## src/rtl/weight_pingpong_buff_pkg.sv

```systemverilog
`default_nettype none
// ============================================================================
//  Module  : weight_pingpong_buff_pkg
//  Purpose : Shared widths and FSM state encodings for the ping-pong weight
//            buffer (write/load FSM and read/stream FSM).
//  Ports   : none (package)
//  Rev     : 1.0  initial release
// ============================================================================
package weight_pingpong_buff_pkg;

    localparam int KSIZE_W = 8;   // kernel_size port width
    localparam int PASS_W  = 8;   // rd_repeat / pass counter width

    typedef enum logic [1:0] {
        W_IDLE = 2'd0,
        W_LOAD = 2'd1,
        W_FULL = 2'd2
    } wr_state_e;

    typedef enum logic {
        R_IDLE = 1'b0,
        R_RUN  = 1'b1
    } rd_state_e;

endpackage
`default_nettype wire

```

## src/rtl/weight_pingpong_buff_if.sv

```systemverilog
`default_nettype none
// ============================================================================
//  Module  : weight_pingpong_buff_if
//  Purpose : Load-side and read-side signal bundle of the ping-pong buffer.
//  Ports   : master = loader/PE controller side, slave = buffer side.
//            kernel_size, load_start, wr_valid, wr_data, rd_start, rd_repeat,
//            rd_stall flow master->slave; the status/stream signals flow back.
//  Rev     : 1.0  initial release
// ============================================================================
interface weight_pingpong_buff_if #(
    parameter int DATA_WIDTH = 16
);
    import weight_pingpong_buff_pkg::*;

    logic [KSIZE_W-1:0]    kernel_size;
    logic                  load_start;
    logic                  wr_valid;
    logic [DATA_WIDTH-1:0] wr_data;
    logic                  wr_ready;
    logic                  load_done;
    logic                  cfg_err;
    logic                  kernel_busy;
    logic                  un_configed;
    logic                  rd_start;
    logic [PASS_W-1:0]     rd_repeat;
    logic                  rd_stall;
    logic [DATA_WIDTH-1:0] data_out;
    logic                  out_valid;
    logic                  out_last;
    logic                  read_busy;

    modport master (
        output kernel_size, load_start, wr_valid, wr_data,
               rd_start, rd_repeat, rd_stall,
        input  wr_ready, load_done, cfg_err, kernel_busy, un_configed,
               data_out, out_valid, out_last, read_busy
    );

    modport slave (
        input  kernel_size, load_start, wr_valid, wr_data,
               rd_start, rd_repeat, rd_stall,
        output wr_ready, load_done, cfg_err, kernel_busy, un_configed,
               data_out, out_valid, out_last, read_busy
    );
endinterface
`default_nettype wire

```

## src/rtl/weight_pingpong_buff_bank_ram.sv

```systemverilog
`default_nettype none
// ============================================================================
//  Module  : wb_bank_ram
//  Purpose : 2 x BUFFER_DEPTH x DATA_WIDTH register file holding both banks.
//            One synchronous write port, one asynchronous read port.
//  Ports   : clk, we_i, wr_bank_i, wr_addr_i, wr_data_i (write)
//            rd_bank_i, rd_addr_i -> rd_data_o (combinational read)
//  Rev     : 1.0  initial release
// ============================================================================
module wb_bank_ram #(
    parameter int DATA_WIDTH   = 16,
    parameter int BUFFER_DEPTH = 16
) (
    input  wire logic                            clk,
    input  wire logic                            we_i,
    input  wire logic                            wr_bank_i,
    input  wire logic [$clog2(BUFFER_DEPTH)-1:0] wr_addr_i,
    input  wire logic [DATA_WIDTH-1:0]           wr_data_i,
    input  wire logic                            rd_bank_i,
    input  wire logic [$clog2(BUFFER_DEPTH)-1:0] rd_addr_i,
    output logic      [DATA_WIDTH-1:0]           rd_data_o
);
    // Contents are intentionally not reset.
    logic [DATA_WIDTH-1:0] mem_q [2][BUFFER_DEPTH];

    always_ff @(posedge clk) begin
        if (we_i) begin
            mem_q[wr_bank_i][wr_addr_i] <= wr_data_i;
        end
    end

    assign rd_data_o = mem_q[rd_bank_i][rd_addr_i];
endmodule
`default_nettype wire

```

## src/rtl/weight_pingpong_buff.sv

```systemverilog
`default_nettype none
// ============================================================================
//  Module  : weight_pingpong_buff
//  Purpose : Double-banked weight buffer. A kernel loads into the shadow bank
//            while the active bank streams to the PEs, optionally repeated.
//            The bank swap waits until the reader is idle.
//  Ports   : clk, rst (sync, active-high)
//            bus (slave): load side kernel_size/load_start/wr_* with
//            wr_ready/load_done/cfg_err/kernel_busy/un_configed; read side
//            rd_start/rd_repeat/rd_stall with data_out/out_valid/out_last/
//            read_busy.
//  Rev     : 1.0  initial release
// ============================================================================
module weight_pingpong_buff
    import weight_pingpong_buff_pkg::*;
#(
    parameter int DATA_WIDTH   = 16,
    parameter int BUFFER_DEPTH = 16
) (
    input  wire logic             clk,
    input  wire logic             rst,
    weight_pingpong_buff_if.slave bus
);
    localparam int PTR_W  = $clog2(BUFFER_DEPTH);
    localparam int SIZE_W = PTR_W + 1;
    localparam logic [SIZE_W-1:0] DEPTH_SZ = SIZE_W'(BUFFER_DEPTH);

    wr_state_e           wr_state_q;
    rd_state_e           rd_state_q;
    logic [PTR_W-1:0]    wr_ptr_q;
    logic [PTR_W-1:0]    rd_ptr_q;
    logic [SIZE_W-1:0]   shadow_size_q;
    logic [SIZE_W-1:0]   active_size_q;
    logic                active_bank_q;
    logic                un_configed_q;
    logic                cfg_err_q;
    logic [PASS_W-1:0]   rd_repeat_q;
    logic [PASS_W-1:0]   pass_cnt_q;

    logic                  beat;
    logic                  swap;
    logic                  rd_go;
    logic                  wr_last;
    logic                  rd_wrap;
    logic                  pass_last;
    logic                  size_zero;
    logic                  size_over;
    logic [SIZE_W-1:0]     size_d;
    logic [PASS_W-1:0]     repeat_d;
    logic [DATA_WIDTH-1:0] ram_rd_data;

    assign beat      = (wr_state_q == W_LOAD) && bus.wr_valid;
    // The swap commits only when the reader is idle, so a stream never sees
    // its bank change underneath it.
    assign swap      = (wr_state_q == W_FULL) && (rd_state_q == R_IDLE);
    // A start coinciding with the swap is accepted and streams the new bank.
    assign rd_go     = (rd_state_q == R_IDLE) && bus.rd_start && (!un_configed_q || swap);
    assign wr_last   = {1'b0, wr_ptr_q} == (shadow_size_q - SIZE_W'(1));
    assign rd_wrap   = {1'b0, rd_ptr_q} == (active_size_q - SIZE_W'(1));
    assign pass_last = pass_cnt_q == (rd_repeat_q - PASS_W'(1));

    assign size_zero = bus.kernel_size == '0;
    assign size_over = {1'b0, bus.kernel_size} > (KSIZE_W+1)'(BUFFER_DEPTH);

    always_comb begin
        size_d = SIZE_W'(bus.kernel_size);
        if (size_zero) begin
            size_d = SIZE_W'(1);
        end else if (size_over) begin
            size_d = DEPTH_SZ;
        end
    end

    assign repeat_d = (bus.rd_repeat == '0) ? PASS_W'(1) : bus.rd_repeat;

    always_ff @(posedge clk) begin
        if (rst) begin
            wr_state_q    <= W_IDLE;
            rd_state_q    <= R_IDLE;
            wr_ptr_q      <= '0;
            rd_ptr_q      <= '0;
            shadow_size_q <= '0;
            active_size_q <= '0;
            active_bank_q <= 1'b0;
            un_configed_q <= 1'b1;
            cfg_err_q     <= 1'b0;
            rd_repeat_q   <= '0;
            pass_cnt_q    <= '0;
        end else begin
            // ---------------- write / load FSM ----------------
            case (wr_state_q)
                W_IDLE: begin
                    if (bus.load_start) begin
                        wr_state_q    <= W_LOAD;
                        wr_ptr_q      <= '0;
                        shadow_size_q <= size_d;
                        cfg_err_q     <= size_zero || size_over;
                    end
                end
                W_LOAD: begin
                    if (beat) begin
                        wr_ptr_q <= wr_ptr_q + PTR_W'(1);
                        if (wr_last) begin
                            wr_state_q <= W_FULL;
                        end
                    end
                end
                W_FULL: begin
                    if (swap) begin
                        active_bank_q <= ~active_bank_q;
                        active_size_q <= shadow_size_q;
                        un_configed_q <= 1'b0;
                        wr_state_q    <= W_IDLE;
                    end
                end
                default: wr_state_q <= W_IDLE;
            endcase

            // ---------------- read / stream FSM ----------------
            case (rd_state_q)
                R_IDLE: begin
                    if (rd_go) begin
                        rd_state_q  <= R_RUN;
                        rd_ptr_q    <= '0;
                        pass_cnt_q  <= '0;
                        rd_repeat_q <= repeat_d;
                    end
                end
                R_RUN: begin
                    if (!bus.rd_stall) begin
                        if (rd_wrap) begin
                            rd_ptr_q   <= '0;
                            pass_cnt_q <= pass_cnt_q + PASS_W'(1);
                            if (pass_last) begin
                                rd_state_q <= R_IDLE;
                            end
                        end else begin
                            rd_ptr_q <= rd_ptr_q + PTR_W'(1);
                        end
                    end
                end
                default: rd_state_q <= R_IDLE;
            endcase
        end
    end

    // Writes always go to the shadow bank, never the one being streamed.
    wb_bank_ram #(
        .DATA_WIDTH   (DATA_WIDTH),
        .BUFFER_DEPTH (BUFFER_DEPTH)
    ) u_ram (
        .clk       (clk),
        .we_i      (beat),
        .wr_bank_i (~active_bank_q),
        .wr_addr_i (wr_ptr_q),
        .wr_data_i (bus.wr_data),
        .rd_bank_i (active_bank_q),
        .rd_addr_i (rd_ptr_q),
        .rd_data_o (ram_rd_data)
    );

    assign bus.wr_ready    = (wr_state_q == W_LOAD);
    assign bus.load_done   = swap;
    assign bus.cfg_err     = cfg_err_q;
    assign bus.kernel_busy = (wr_state_q != W_IDLE);
    assign bus.un_configed = un_configed_q;
    assign bus.read_busy   = (rd_state_q == R_RUN);
    assign bus.out_valid   = (rd_state_q == R_RUN) && !bus.rd_stall;
    assign bus.out_last    = bus.out_valid && rd_wrap && pass_last;
    assign bus.data_out    = bus.out_valid ? ram_rd_data : '0;
endmodule
`default_nettype wire

```

## src/flat_wrapper.sv

```systemverilog
// flat-port wrapper written by rule: the top's interface ports become plain ports
module weight_pingpong_buff_flat import weight_pingpong_buff_pkg::*;
#(
    parameter int DATA_WIDTH   = 16,
    parameter int BUFFER_DEPTH = 16
)
  (clk, rst, bus_kernel_size, bus_load_start, bus_wr_valid, bus_wr_data, bus_rd_start, bus_rd_repeat, bus_rd_stall, bus_wr_ready, bus_load_done, bus_cfg_err, bus_kernel_busy, bus_un_configed, bus_data_out, bus_out_valid, bus_out_last, bus_read_busy);
  weight_pingpong_buff_if #(.DATA_WIDTH(DATA_WIDTH)) bus_i ();
  input  wire logic clk;
  input  wire logic rst;
  input wire logic [$bits(bus_i.kernel_size)-1:0] bus_kernel_size;
  input wire logic [$bits(bus_i.load_start)-1:0] bus_load_start;
  input wire logic [$bits(bus_i.wr_valid)-1:0] bus_wr_valid;
  input wire logic [$bits(bus_i.wr_data)-1:0] bus_wr_data;
  input wire logic [$bits(bus_i.rd_start)-1:0] bus_rd_start;
  input wire logic [$bits(bus_i.rd_repeat)-1:0] bus_rd_repeat;
  input wire logic [$bits(bus_i.rd_stall)-1:0] bus_rd_stall;
  output wire logic [$bits(bus_i.wr_ready)-1:0] bus_wr_ready;
  output wire logic [$bits(bus_i.load_done)-1:0] bus_load_done;
  output wire logic [$bits(bus_i.cfg_err)-1:0] bus_cfg_err;
  output wire logic [$bits(bus_i.kernel_busy)-1:0] bus_kernel_busy;
  output wire logic [$bits(bus_i.un_configed)-1:0] bus_un_configed;
  output wire logic [$bits(bus_i.data_out)-1:0] bus_data_out;
  output wire logic [$bits(bus_i.out_valid)-1:0] bus_out_valid;
  output wire logic [$bits(bus_i.out_last)-1:0] bus_out_last;
  output wire logic [$bits(bus_i.read_busy)-1:0] bus_read_busy;
  assign bus_i.kernel_size = bus_kernel_size;
  assign bus_i.load_start = bus_load_start;
  assign bus_i.wr_valid = bus_wr_valid;
  assign bus_i.wr_data = bus_wr_data;
  assign bus_i.rd_start = bus_rd_start;
  assign bus_i.rd_repeat = bus_rd_repeat;
  assign bus_i.rd_stall = bus_rd_stall;
  assign bus_wr_ready = bus_i.wr_ready;
  assign bus_load_done = bus_i.load_done;
  assign bus_cfg_err = bus_i.cfg_err;
  assign bus_kernel_busy = bus_i.kernel_busy;
  assign bus_un_configed = bus_i.un_configed;
  assign bus_data_out = bus_i.data_out;
  assign bus_out_valid = bus_i.out_valid;
  assign bus_out_last = bus_i.out_last;
  assign bus_read_busy = bus_i.read_busy;
  weight_pingpong_buff #(.DATA_WIDTH(DATA_WIDTH), .BUFFER_DEPTH(BUFFER_DEPTH)) u_core (.clk(clk), .rst(rst), .bus(bus_i));
endmodule
```

## config.mk

```make
export PLATFORM = asap7
export DESIGN_NAME = weight_pingpong_buff_flat
export DESIGN_NICKNAME = d
export VERILOG_FILES = /design/src/rtl/weight_pingpong_buff_pkg.sv /design/src/rtl/weight_pingpong_buff_if.sv /design/src/rtl/weight_pingpong_buff_bank_ram.sv /design/src/rtl/weight_pingpong_buff.sv /design/src/flat_wrapper.sv
export SDC_FILE = /design/constraint.sdc
export NUM_CORES = 1
export LEC_CHECK = 0
export ABC_CLOCK_PERIOD_IN_PS = 200
export BUFFER_PORTS_ARGS = -buffer_cell BUFx4_ASAP7_75t_R
export CORE_ASPECT_RATIO = 1.25
export CORE_MARGIN = 1.5
export CORE_UTILIZATION = 39
export CORNER = BC
export CTS_BUF_LIST = BUFx8_ASAP7_75t_R
export DETAILED_ROUTE_END_ITERATION = 8
export SETUP_SLACK_MARGIN = 15.0
export SLEW_MARGIN = 15
export SYNTH_ARGS = -nofsm -noshare
export SYNTH_HDL_FRONTEND = slang
export SYNTH_SLANG_ARGS = --single-unit
```

## constraint.sdc

```tcl
# times in ps, capacitances in fF
create_clock -name clk -period 200 [get_ports clk]
set_input_delay 50 -clock clk [delete_from_list [all_inputs] [get_ports clk]]
set_output_delay 50 -clock clk [all_outputs]
set_load 1 [all_outputs]
```

## asap7_excerpts/config.mk

```make
# From asap7/config.mk (excerpt)
# A value set with ?= is a default, which the design's own settings replace.
export DONT_USE_CELLS          = *x1p*_ASAP7* *xp*_ASAP7*
export DONT_USE_CELLS          += SDF* ICG*
export IO_PLACER_H             ?= M4
export IO_PLACER_V             ?= M5
export MIN_ROUTING_LAYER       ?= M2
export MIN_CLK_ROUTING_LAYER   ?= M4
export MAX_ROUTING_LAYER       ?= M7
```

## asap7_excerpts/tech.lef

```lef
# From asap7/lef/asap7_tech_1x_201209.lef (excerpt)
LAYER M1
  TYPE ROUTING ;
  DIRECTION VERTICAL ;
  PITCH 0.036 ;
  WIDTH 0.018 ;
END M1
LAYER M2
  TYPE ROUTING ;
  DIRECTION HORIZONTAL ;
  WIDTH 0.018 ;
  PITCH 0.045 0.036 ;
END M2
LAYER M3
  TYPE ROUTING ;
  DIRECTION VERTICAL ;
  PITCH 0.036 ;
  WIDTH 0.018 ;
END M3
LAYER M4
  TYPE ROUTING ;
  DIRECTION HORIZONTAL ;
  PITCH 0.048 ;
  WIDTH 0.024 ;
END M4
LAYER M5
  TYPE ROUTING ;
  DIRECTION VERTICAL ;
  PITCH 0.048 ;
  WIDTH 0.024 ;
END M5
LAYER M6
  TYPE ROUTING ;
  DIRECTION HORIZONTAL ;
  PITCH 0.064 ;
  WIDTH 0.032 ;
END M6
LAYER M7
  TYPE ROUTING ;
  DIRECTION VERTICAL ;
  PITCH 0.064 ;
  WIDTH 0.032 ;
  TYPE ROUTING ;
  DIRECTION VERTICAL ;
END M7
# From asap7/lef/asap7sc7p5t_28_R_1x_220121a.lef (excerpt)
SITE asap7sc7p5t
  CLASS CORE ;
  SIZE 0.054 BY 0.270 ;
END asap7sc7p5t
```

## asap7_excerpts/setRC.tcl

```tcl
# From asap7/setRC.tcl (excerpt)
# Resistance in kohm and capacitance in fF, per um of wire. Final timing uses extracted values instead.
set_layer_rc -layer M2 -resistance 4.62311E-02 -capacitance 1.84542E-01
set_layer_rc -layer M3 -resistance 3.63251E-02 -capacitance 1.53955E-01
set_layer_rc -layer M4 -resistance 2.03083E-02 -capacitance 1.89434E-01
set_layer_rc -layer M5 -resistance 1.93005E-02 -capacitance 1.71593E-01
set_layer_rc -layer M6 -resistance 1.18619E-02 -capacitance 1.76146E-01
set_layer_rc -layer M7 -resistance 1.25311E-02 -capacitance 1.47030E-01
set_wire_rc -signal -resistance 3.23151E-02 -capacitance 1.73323E-01
set_wire_rc -clock -resistance 5.13971E-02 -capacitance 1.44549E-01
```

## asap7_excerpts/cells.lib

```liberty
/* Excerpt of the cell library that the flow read, with its values unchanged. It holds, for a
   selection of cell families, the type with the most instances after synthesis (run 1). Some cells
   of the worst setup path after synthesis (run 1) are included. Some of that path's arcs have their
   delay table, with only the index points near the path's slews and loads. Units and nominal
   conditions, the same in each file, are given once. Everything else is left out. */
/* asap7/lib/NLDM/asap7sc7p5t_AO_RVT_FF_nldm_211120.lib.gz */
library (asap7sc7p5t_AO_RVT_FF_nldm_211120) {
  delay_model : table_lookup;
  capacitive_load_unit (1,ff);
  leakage_power_unit : "1pW";
  time_unit : "1ps";
  voltage_unit : "1V";
  nom_temperature : 0;
  nom_voltage : 0.77;
  operating_conditions (PVT_0P77V_0C) {
    process : 1;
    temperature : 0;
    voltage : 0.77;
  }
  lu_table_template (delay_template_7x7_x1) {
    variable_1 : input_net_transition;
    variable_2 : total_output_net_capacitance;
  }
  cell (AO21x1_ASAP7_75t_R) {
    area : 0.08748;
    leakage_power () {
      value : 82.0151;
    }
    pin (Y) {
      direction : output;
      function : "(A1 * A2) + (B)";
    }
    pin (A1) {
      direction : input;
      capacitance : 0.620008;
      rise_capacitance : 0.620008;
      fall_capacitance : 0.611597;
    }
    pin (A2) {
      direction : input;
      capacitance : 0.634173;
      rise_capacitance : 0.634173;
      fall_capacitance : 0.634001;
    }
    pin (B) {
      direction : input;
      capacitance : 0.634463;
      rise_capacitance : 0.626818;
      fall_capacitance : 0.634463;
    }
  }
  cell (AOI21x1_ASAP7_75t_R) {
    area : 0.11664;
    pin (Y) {
      direction : output;
      function : "(!A1 * !B) + (!A2 * !B)";
      timing () {
        related_pin : "A2";
        timing_sense : negative_unate;
        timing_type : combinational;
        cell_rise (delay_template_7x7_x1) {
          index_1 ("10, 20");
          index_2 ("0.36, 0.72, 1.44");
          values ( \
            "7.76555, 8.77546, 10.6628", \
            "9.39493, 10.5845, 12.7651" \
          );
        }
      }
    }
    pin (A1) {
      direction : input;
      capacitance : 1.23979;
      rise_capacitance : 1.22328;
      fall_capacitance : 1.23979;
    }
    pin (A2) {
      direction : input;
      capacitance : 1.08977;
      rise_capacitance : 1.08884;
      fall_capacitance : 1.08977;
    }
    pin (B) {
      direction : input;
      capacitance : 1.24162;
      rise_capacitance : 1.24162;
      fall_capacitance : 1.23913;
    }
  }
}
/* asap7/lib/NLDM/asap7sc7p5t_INVBUF_RVT_FF_nldm_220122.lib.gz */
library (asap7sc7p5t_INVBUF_RVT_FF_nldm_211120) {
  lu_table_template (delay_template_7x7_x1) {
    variable_1 : input_net_transition;
    variable_2 : total_output_net_capacitance;
  }
  cell (BUFx2_ASAP7_75t_R) {
    area : 0.0729;
    pin (Y) {
      direction : output;
      function : "A";
      timing () {
        related_pin : "A";
        timing_sense : positive_unate;
        timing_type : combinational;
        cell_rise (delay_template_7x7_x1) {
          index_1 ("10, 20, 40");
          index_2 ("2.88, 5.76, 11.52, 23.04");
          values ( \
            "16.6819, 20.7855, 28.5441, 43.7948", \
            "19.4002, 23.4934, 31.2509, 46.5124", \
            "23.184, 27.2907, 35.1222, 50.3904" \
          );
        }
      }
    }
    pin (A) {
      direction : input;
      capacitance : 0.577042;
      rise_capacitance : 0.577042;
      fall_capacitance : 0.576706;
    }
  }
}
/* asap7/lib/NLDM/asap7sc7p5t_OA_RVT_FF_nldm_211120.lib.gz */
library (asap7sc7p5t_OA_RVT_FF_nldm_211120) {
  lu_table_template (delay_template_7x7_x1) {
    variable_1 : input_net_transition;
    variable_2 : total_output_net_capacitance;
  }
  cell (OA21x2_ASAP7_75t_R) {
    area : 0.10206;
    pin (Y) {
      direction : output;
      function : "(A1 * B) + (A2 * B)";
      timing () {
        related_pin : "A2";
        timing_sense : positive_unate;
        timing_type : combinational;
        cell_rise (delay_template_7x7_x1) {
          index_1 ("20, 40");
          index_2 ("1.44, 2.88");
          values ( \
            "19.3188, 21.8512", \
            "23.0486, 25.6471" \
          );
        }
      }
    }
    pin (A1) {
      direction : input;
      capacitance : 0.618357;
      rise_capacitance : 0.61012;
      fall_capacitance : 0.618357;
    }
    pin (A2) {
      direction : input;
      capacitance : 0.64849;
      rise_capacitance : 0.64849;
      fall_capacitance : 0.648421;
    }
    pin (B) {
      direction : input;
      capacitance : 0.636321;
      rise_capacitance : 0.636321;
      fall_capacitance : 0.629252;
    }
  }
}
/* asap7/lib/NLDM/asap7sc7p5t_SIMPLE_RVT_FF_nldm_211120.lib.gz */
library (asap7sc7p5t_SIMPLE_RVT_FF_nldm_250407) {
  cell (NAND2x1_ASAP7_75t_R) {
    area : 0.08748;
    cell_leakage_power : 73.0228;
    leakage_power () {
      value : 73.0228;
    }
    pin (Y) {
      direction : output;
      function : "(!A) + (!B)";
    }
    pin (A) {
      direction : input;
      capacitance : 1.07898;
      rise_capacitance : 1.07898;
      fall_capacitance : 1.04531;
    }
    pin (B) {
      direction : input;
      capacitance : 1.08055;
      rise_capacitance : 1.07894;
      fall_capacitance : 1.08055;
    }
  }
  cell (NOR2x1_ASAP7_75t_R) {
    area : 0.08748;
    cell_leakage_power : 45.8729;
    leakage_power () {
      value : 45.8729;
    }
    pin (Y) {
      direction : output;
      function : "(!A * !B)";
    }
    pin (A) {
      direction : input;
      capacitance : 1.08944;
      rise_capacitance : 1.05275;
      fall_capacitance : 1.08944;
    }
    pin (B) {
      direction : input;
      capacitance : 1.10419;
      rise_capacitance : 1.10419;
      fall_capacitance : 1.10223;
    }
  }
}
/* asap7/lib/NLDM/asap7sc7p5t_SEQ_RVT_FF_nldm_220123.lib */
library (asap7sc7p5t_SEQ_RVT_FF_nldm_220123) {
  lu_table_template (delay_template_7x7) {
    variable_1 : input_net_transition;
    variable_2 : total_output_net_capacitance;
  }
  cell (DFFHQNx1_ASAP7_75t_R) {
    area : 0.2916;
    leakage_power () {
      value : 150.698;
    }
    pin (QN) {
      direction : output;
      function : "IQN";
      timing () {
        related_pin : "CLK";
        timing_sense : non_unate;
        timing_type : rising_edge;
        cell_rise (delay_template_7x7) {
          index_1 ("5, 10, 20");
          index_2 ("0.72, 1.44, 2.88");
          values ( \
            "33.7549, 37.0862, 42.5329", \
            "35.3278, 38.6193, 44.0722", \
            "37.8917, 41.225, 46.6707" \
          );
        }
      }
    }
    pin (CLK) {
      direction : input;
      capacitance : 0.52201;
      rise_capacitance : 0.517449;
      fall_capacitance : 0.52201;
    }
    pin (D) {
      direction : input;
      capacitance : 0.62135;
      rise_capacitance : 0.62135;
      fall_capacitance : 0.619256;
    }
    ff (IQN,IQNN) {
      clocked_on : "CLK";
      next_state : "!D";
    }
  }
}
```

* Yosys cells after proc, flatten, opt, wreduce, memory -nomap -nowiden
Memory sizes are Yosys's and may differ from the RTL's. A register that Yosys moved wholly into a read port is not among the register bits.
Cells that the tools add are included.
** Operators by class
- Shifts and indexed selects :: 0
- Mux-type cells :: 34
- $mul :: 0
- Bitwise logic cells :: 4
- $lt $le $gt $ge :: 4
- Equality and inequality tests :: 12
- Reduce and logical (&&, ||, !) cells :: 24
- Add/sub/neg operators :: 6
- Div/mod/pow operators :: 0
** Operators with widths (number)
- $mux W256 :: 1
- $bmux W16 S4 :: 1
- $demux W16 S4 :: 1
- $mux W16 :: 4
- $mux W8 :: 4
- $mux W4 :: 5
- $logic_not A8 Y1 :: 2
- $pmux W4 S2 :: 2
- $pmux W8 S2 :: 1
- $eq A4 B5 Y1 :: 2
- $ge A5 B5 Y1 const B :: 2
- $mux W5 :: 2
- $not A4 Y5 :: 2
- $sub A5 B1 Y5 const B :: 2
- $add A4 B1 Y4 const B :: 2
- $add A8 B1 Y8 const B :: 1
- $eq A8 B8 Y1 :: 1
- $gt A8 B5 Y1 const B :: 1
- $logic_and A1 B1 Y1 :: 8
- $mux W2 :: 4
- $ne A2 B1 Y1 const B :: 4
- $reduce_and A2 Y1 :: 4
- $sub A8 B1 Y8 const B :: 1
- $mux W1 :: 7
- other kinds (13) :: 20
** Word-level totals
- Register bits :: 40
- Input port bits :: 38
- Memory bits (writable) :: 512
- Bits in read-only memories :: 0
- Logic and storage cells :: 96
- Memories kept :: 1
- Latch bits :: 0
- Output and inout port bits :: 24
** Memories
- u_core.u_ram.mem_q :: depth 2, width 256, rd ports 1, clocked after memory_dff 1, write ports 1, RTL line weight_pingpong_buff_bank_ram.sv:24 : logic [DATA_WIDTH-1:0] mem_q [2][BUFFER_DEPTH];

* Logic depth before layout (Yosys ltp)
Gate-level depths: netlist (run 1).
- Depth after elaboration :: 6
- Mapped depth :: 8

* Hierarchy
Synthesis (run 1) repeated with hierarchy kept, for this count alone.
** Unflattened totals
- Cells, all modules :: 3078
- Area, all modules :: 382.186 µm²
** By module, submodules not included
- wb_bank_ram :: seq. area each 149.299 µm², cells each 2755, area each 343.126 µm², instances 1
- weight_pingpong_buff :: seq. area each 11.664 µm², cells each 323, area each 39.060 µm², instances 1

* Worst setup path before layout (run 1)
No wires, ideal clock.
- Path kind :: register to output
- Start :: reg (tool-made name)
- End :: out bus_data_out[10]
- Arrival :: 178.3 ps
- Stages on the path, launching flop included :: 9
- Path slack :: -28.3 ps
- Path through :: DFFHQNx1 -> BUFx4f -> BUFx4f -> BUFx2 -> BUFx2 -> OA21x2 -> AOI211x1 -> AO221x1 -> AOI21x1
** RTL lines
- end, declared :: RTL line flat_wrapper.sv:23 : output wire logic [$bits(bus_i.data_out)-1:0] bus_data_out;

* Cells and area after synthesis (run 1), for the excerpt's cell types
** Instances and area
- DFFHQNx1 :: number 553, area of all instances 161.255 µm²
- AO21x1 :: number 528, area of all instances 46.189 µm²
- NOR2x1 :: number 408, area of all instances 35.692 µm²
- NAND2x1 :: number 274, area of all instances 23.970 µm²
- BUFx2 :: number 221, area of all instances 16.111 µm²
- OA21x2 :: number 93, area of all instances 9.492 µm²
- AOI21x1 :: number 17, area of all instances 1.983 µm²
- types not in the excerpt (35) :: number 922, area of all instances 94.274 µm²
- total :: number 3016, area of all instances 388.965 µm²

* Cell delays on the worst setup path before layout (run 1)
No wires, ideal clock.
** Start of the path
- Path kind :: register to output
- Launch clock arrival :: 0.0 ps
** Arcs
- DFFHQNx1 :: timing arc CLK->QN, edges rise->rise, input transition 0.0 ps, fanout 1, load capacitance 1.09 fF, arc delay 33.9 ps, arrival at the output 33.9 ps
- BUFx4f :: timing arc A->Y, edges rise->rise, input transition 15.1 ps, fanout 10, load capacitance 6.39 fF, arc delay 18.0 ps, arrival at the output 51.9 ps
- BUFx4f :: timing arc A->Y, edges rise->rise, input transition 12.8 ps, fanout 10, load capacitance 5.89 fF, arc delay 17.0 ps, arrival at the output 68.9 ps
- BUFx2 :: timing arc A->Y, edges rise->rise, input transition 12.0 ps, fanout 10, load capacitance 5.76 fF, arc delay 21.3 ps, arrival at the output 90.2 ps
- BUFx2 :: timing arc A->Y, edges rise->rise, input transition 20.0 ps, fanout 10, load capacitance 5.94 fF, arc delay 23.7 ps, arrival at the output 114.0 ps
- OA21x2 :: timing arc A2->Y, edges rise->rise, input transition 20.7 ps, fanout 1, load capacitance 0.98 fF, arc delay 18.6 ps, arrival at the output 132.6 ps
- AOI211x1 :: timing arc A2->Y, edges rise->fall, input transition 7.5 ps, fanout 1, load capacitance 0.49 fF, arc delay 11.3 ps, arrival at the output 143.9 ps
- AO221x1 :: timing arc A2->Y, edges fall->fall, input transition 17.4 ps, fanout 1, load capacitance 1.09 fF, arc delay 24.8 ps, arrival at the output 168.7 ps
- AOI21x1 :: timing arc A2->Y, edges fall->rise, input transition 10.6 ps, fanout 1, load capacitance 1.00 fF, arc delay 9.6 ps, arrival at the output 178.3 ps
** End of the path
- Arrival :: 178.3 ps
- Required time :: 150.0 ps
- Path slack :: -28.3 ps

==> impl_metrics.json, run 1 <==
{
  "synthDistinctLibCells": 42,
  "grt_pass1_wl_mm": 15.3,
  "cts_sinks": 553,
  "routed_wl_mm": 10.9,
  "endpoint_kind": "output pin",
  "combPwrFrac_pct": 7.9,
  "synth_top_cell_area_share_pct": 41.5,
  "die_w_um": 31.2,
  "fin_skew_ps": 4.64,
  "viasPerCell": 7.68,
  "synth_ff_type": "DFFHQNx1",
  "cp.arrival_ps": 315,
  "cts_tree": "built",
  "die_y_um": 38.3,
  "finalMaxSlewViolations": 0,
  "wire_per_inst_um": 2.85,
  "diodes": 0,
  "dieArea_um2": 1200,
  "synthTopCellsByArea": "DFFHQNx1 (41%), AO21x1 (12%), NOR2x1 (9.2%)",
  "pin_count": 62,
  "required_ps": 150,
  "p_int_mw": 6.58,
  "final_area_um2": 482,
  "synthesis.nets": 3054,
  "drt.antenna.violating_nets": 0,
  "yosysMostFrequentCell": "DFFHQNx1",
  "power_density_nw_per_um2": 17700,
  "rsz0062_at_grt": "true",
  "period_minus_slack_ps": 365,
  "netSwitchingPower_mw": 1.96,
  "drt_iter0_markers": 730,
  "ys_ff_latch": 553,
  "routabilityCongestion": 0.610,
  "start_util_pct": 39.3,
  "pwr-share-clk_pct": 40.0,
  "dr.pass1.iters": 4,
  "clock_latency_ps": 69,
  "synth_common_cells": "DFFHQNx1 (553), AO21x1 (528), NOR2x1 (408), NAND2x1 (274), BUFx2 (221)",
  "slew_headroom_pct": 59.7,
  "clock_path_buffers": 3,
  "finalHoldViolCount": 0,
  "worstMarginPinSlew_ps": 129,
  "worst_setup_path_start_kind": "register",
  "fmax_ghz": 2.74,
  "final_net_count": 3484,
  "grt_usage_pct": 10.3,
  "seq_area_frac_synth_pct": 41.5,
  "first_global_vias": 26000,
  "run_status": "finished, violations left",
  "hpwl_mm": 7.11,
  "netlist_area_um2": 389,
  "yosysWarnings": 1,
  "synth_cells": 3016,
  "hp-class": "in -> reg",
  "post_dp_cell_area_um2": 432,
  "synth_top_area_cell": "DFFHQNx1",
  "drv_cap": 0,
  "dp_cells": 3586,
  "p_seq_share_pct": 52.1,
  "io_buffers": 61,
  "finalNonFillerCells": 3814,
  "numCtsBuffers": 66,
  "setup_ws_ps": -165,
  "drc": 0,
  "cts.htree.levels": 3,
  "vias": 29300,
  "layout-drive-gt1-share_pct": 40.5,
  "wl_m3_mm": 5.69,
  "setup_violations": 548,
  "switching_share_pct": 23.0,
  "synthArstFlopShare_pct": 0,
  "rows": 130,
  "period_share_pct": 183,
  "violations": "setup timing",
  "wl_m2_mm": 3.95,
  "grt_max_degree": 39,
  "critical_path.max_fanout": 32,
  "fin_util_pct": 48.7,
  "path_clk_slew_ps": 12,
  "wl_m4_um": 949,
  "area_growth_pct": 24.0,
  "leakage_nw": 379,
  "avgSynthCellArea_um2": 0.129,
  "root_buffer": "BUFx8",
  "grt_overflow": 0,
  "path_class": "reg -> out",
  "ir_drop_mv": 6.67,
  "core_um2": 989
}
## final cells by class
type | instances | area [um2]
Clock buffer | 81 | 14.2
Sequential cell | 553 | 161
Clock inverter | 29 | 1.55
Fill cell | 4639 | 507
Tap cell | 326 | 9.51
Timing Repair Buffer | 634 | 74.8
Inverter | 226 | 10.3
Multi-Input combinational cell | 1965 | 210
## cells by family after synthesis
kind of cell,share of synthesized area (%)
AO/OA/AOI/OAI,28.0
AND/OR/NAND/NOR,21.8
flip-flops,41.5
buffers and inverters,8.10
XOR/XNOR,0.705
## placed cells by master (no fill, tap or decap), drive strengths merged, types with 14 or more instances in the layout
| cell type | Yosys | routed |
|---|---|---|
| AO221 | 33 | 33 |
| OR3 | 17 | 17 |
| AOI21 | 17 | 17 |
| INV | 226 | 255 |
| OR2 | 16 | 16 |
| OA221 | 32 | 32 |
| OR4 | 14 | 14 |
| AOI211 | 35 | 35 |
| DFFHQN | 553 | 553 |
| AO21 | 528 | 528 |
| BUF | 275 | 715 |
| OA211 | 179 | 179 |
| AND2 | 96 | 98 |
| NAND2 | 274 | 275 |
| OA21 | 93 | 93 |
| AND3 | 76 | 76 |
| NOR2 | 408 | 408 |
| OAI21 | 74 | 74 |
## registers in the layout, indices dropped and copies added, names as in the netlist, 2 cells and up, named ones only
name                  flops
u_core.active_size_q      5
u_core.u_ram.mem_q      512
u_core.rd_repeat_q        8
u_core.pass_cnt_q         8
u_core.wr_ptr_q           4
u_core.wr_state_q         2
u_core.shadow_size_q      5
u_core.rd_ptr_q           4
## path summary, 6_finish.rpt
path                                                 start                          to  slack (ps)  cells past startpoint
worst max-delay path                              register             bus_data_out[5]        -165                      8
worst min-delay path                      bus_rd_repeat[7]       u_core.rd_repeat_q[7]           8                      2
worst max register to register          u_core.rd_ptr_q[0]        u_core.pass_cnt_q[3]         -33                     11
worst min register to register  u_core.u_ram.mem_q[1][129]  u_core.u_ram.mem_q[1][129]          45                      2
## per-stage QoR
| stage | setup TNS, ps | hold slack, ps | power, mW | worst slack (ps) |
|---|---|---|---|---|
| floorplan | -230 | 43.6 | 5.01 | -14.3 |
| global placement | -2878 | 44.5 | 5.18 | -82.0 |
| detailed placement | -2878 | 44.7 | 5.18 | -80.1 |
| CTS | -3355 | 0.909 | 8.51 | -149 |
| global route | -11159 | 0.786 | 8.72 | -173 |
| finish | -9850 | 8.21 | 8.54 | -165 |
## worst max-delay path: stages (launching register included)
cell	delay (ps)
DFFHQNx3	57
BUFx4f	25
INVx8	9
BUFx12f	14
AO21x1	30
OA221x2	30
AO221x1	25
AOI21x1	13
BUFx4f	16
## layer usage
layer  vias to the layer above  part of all wire [%]  track usage [%]
M1                       11000                     -                -
M6                           0                     0                0
M2                       16400                    36             23.1
M7                           -                     0                0
M4                         193                   8.7             1.89
M5                           0                   2.6             2.25
M3                        1673                    52             22.5
## power by group through the flow
stage          Combinational [mW]  Sequential [mW]  Clock [mW]
6_report                    0.671             4.45        3.42
5_1_grt                     0.695             4.46        3.57
4_1_cts                     0.635             4.44        3.43
3_5_place_dp                0.613             4.57           0
3_3_place_gp                0.609             4.57           0
2_1_floorplan               0.449             4.56           0
## repair_timing
action,CTS,global route
gates cloned,35,35
setup buffers,24,23
hold buffers,1,0
pin swaps,48,39
endpoints found under the setup margin,514,563
endpoints found under the hold margin,4,0
resized for setup,250,232
No activity file was read; power rests on OpenSTA's default activity.
==> run 2: changes to the inputs <==
CORE_UTILIZATION = 40   (was 39)
==> run 2 against run 1 <==
- the run still ends with setup timing unresolved
- combinational power rose by 4.5%
- die area decreased by 2.3%
- sequential share of layout area fell by 0.30 points
- clock power up 3%
- worst hold slack worse by 0.16 ps
- final cell count is 1.2% higher
- wire length down 0.24%
- clock-buffer cell count grew 5
- clock skew decreased by 0.42 ps
- utilization up 1.8 points
- fmax up 1.4%
- first-iteration DRC count fell by 28%
- critical endpoint is now bus_data_out[8]
- largest cell class unchanged
==> impl_metrics.json, run 2 (synthesis results as in run 1) <==
{
  "finalMaxSlewViolations": 0,
  "path_class": "reg -> out",
  "clock_latency_ps": 68,
  "die_w_um": 30.9,
  "largest-register": "u_core.u_ram.mem_q",
  "dp_cells": 3634,
  "final_cell_mix": "DFFHQNx1 (540), AO21x1 (528), BUFx3 (399), NOR2x1 (288), INVx1 (236)",
  "crit_path_max_incr_delay_ps": 59,
  "drc": 0,
  "routed_wl_mm": 10.9,
  "wire_per_inst_um": 2.81,
  "layout_commonest_cell": "DFFHQNx1",
  "netSwitchingPower_mw": 1.97,
  "worstMarginPinSlew_ps": 110,
  "combPwrFrac_pct": 8.1,
  "busiest_layer": "M2",
  "final_area_um2": 487,
  "ir_drop_mv": 5.53,
  "multi_input_area_um2": 210,
  "switching_share_pct": 22.7,
  "fillers": 4634,
  "cp.arrival_ps": 310,
  "drt_iter0_markers": 528,
  "m3_usage_pct": 21.9,
  "regArea_um2": 161,
  "crit_family": "buffers and inverters",
  "critical_path.max_fanout": 17,
  "layout-drive-gt1-share_pct": 41.2,
  "required_ps": 150,
  "rows": 128,
  "area_growth_pct": 25.1,
  "hold_ws_ps": 8.05,
  "diodes": 0,
  "hpwl_mm": 7.17,
  "period_share_pct": 180,
  "grt_pass1_wl_mm": 15.1,
  "grt_overflow": 0,
  "numCtsBuffers": 66,
  "drt.antenna.violating_nets": 0,
  "routabilityCongestion": 0.599,
  "cp_slowest_cell": "DFFHQNx3",
  "finalHoldViolCount": 0,
  "cts.htree.levels": 3,
  "dieArea_um2": 1170,
  "die_y_um": 37.9,
  "viasPerCell": 7.61,
  "pre_cts_ws_ps": -79.8,
  "vias": 29400,
  "post_dp_cell_area_um2": 436,
  "worst_setup_path_start_kind": "register",
  "pwr-share-clk_pct": 40.5,
  "violations": "setup timing",
  "period_minus_slack_ps": 360,
  "drv_cap": 0,
  "cts_tree": "built",
  "slew_headroom_pct": 65.6,
  "core_um2": 963,
  "first_global_vias": 25800,
  "use_m2_pct": 23.7,
  "io_buffers": 61,
  "power_density_nw_per_um2": 17800,
  "largest_reg_flops": 512,
  "setup_tns_ps": -8590,
  "dr.pass1.iters": 6,
  "grt_max_degree": 48,
  "clock_path_buffers": 3,
  "path_clk_slew_ps": 12,
  "hp-class": "in -> reg",
  "grt_usage_pct": 10.3,
  "fmax_ghz": 2.78,
  "final_net_count": 3533,
  "cp.buffers_inverters": 5,
  "p_int_mw": 6.70,
  "root_buffer": "BUFx8",
  "start_util_pct": 40.4,
  "pin_count": 62,
  "rsz0062_at_grt": "true",
  "leakage_nw": 385,
  "endpoint_kind": "output pin",
  "reg_top3": "u_core.u_ram.mem_q: 512 flops, u_core.pass_cnt_q: 8 flops, u_core.rd_repeat_q: 8 flops",
  "run_status": "finished, violations left",
  "finalNonFillerCells": 3859,
  "fin_util_pct": 50.5,
  "gr-usage-m4_pct": 1.84,
  "setup_violations": 486,
  "cts_sinks": 553,
  "power_mw": 8.67,
  "fin_skew_ps": 4.23,
  "setup_ws_ps": -160,
  "path_cells": "BUFx12f > BUFx6f > BUFx12f > BUFx6f > NAND2x1 > OA211x2 > OAI21x1 > AO221x1 > AOI21x1 > BUFx4",
  "p_seq_share_pct": 51.4
}
==> run 2: repair_timing <==
item,CTS,global route
setup buffers,22,32
endpoints found under the hold margin,3,0
cloned,16,43
hold buffers,1,0
endpoints found under the setup margin,521,568
pin swaps,35,45
resized for setup,134,328
==> run 2: power by group through the flow <==
stage          registers [mW]  logic [mW]  clock network, mW
6_report                 4.46       0.701               3.51
5_1_grt                  4.46       0.728               3.66
4_1_cts                  4.44       0.647               3.53
3_5_place_dp             4.57       0.624                  0
3_3_place_gp             4.57       0.620                  0
2_1_floorplan            4.56       0.449                  0
==> run 2: final cells by class <==
| class | instances | share of cell area (%) |
|---|---|---|
| multi-input combinational | 1963 | 43.2 |
| sequential | 553 | 33.2 |
| timing repair buffer | 685 | 16.3 |
| clock buffer | 86 | 3.09 |
| inverter | 226 | 2.11 |
| tap | 321 | 1.92 |
| clock inverter | 25 | 0.246 |
==> run 2: worst paths after layout <==
path	startpoint	endpoint	slack, ps	cells past startpoint
setup / recovery	register	bus_data_out[8]	-160	10
hold / removal	bus_rd_repeat[6]	u_core.rd_repeat_q[6]	8	2
setup reg to reg	u_core.wr_state_q[0]	u_core.u_ram.mem_q[0][24]	-38	10
hold reg to reg	u_core.u_ram.mem_q[1][1]	u_core.u_ram.mem_q[1][1]	46	2
==> run 2: routing by layer <==
| metal | wire (um) | vias to the layer above |
|---|---|---|
| M7 | 0 | - |
| M6 | 0 | 0 |
| M5 | 299 | 0 |
| M4 | 867 | 198 |
| M3 | 5560 | 1517 |
| M2 | 4130 | 16500 |
| M1 | - | 11100 |
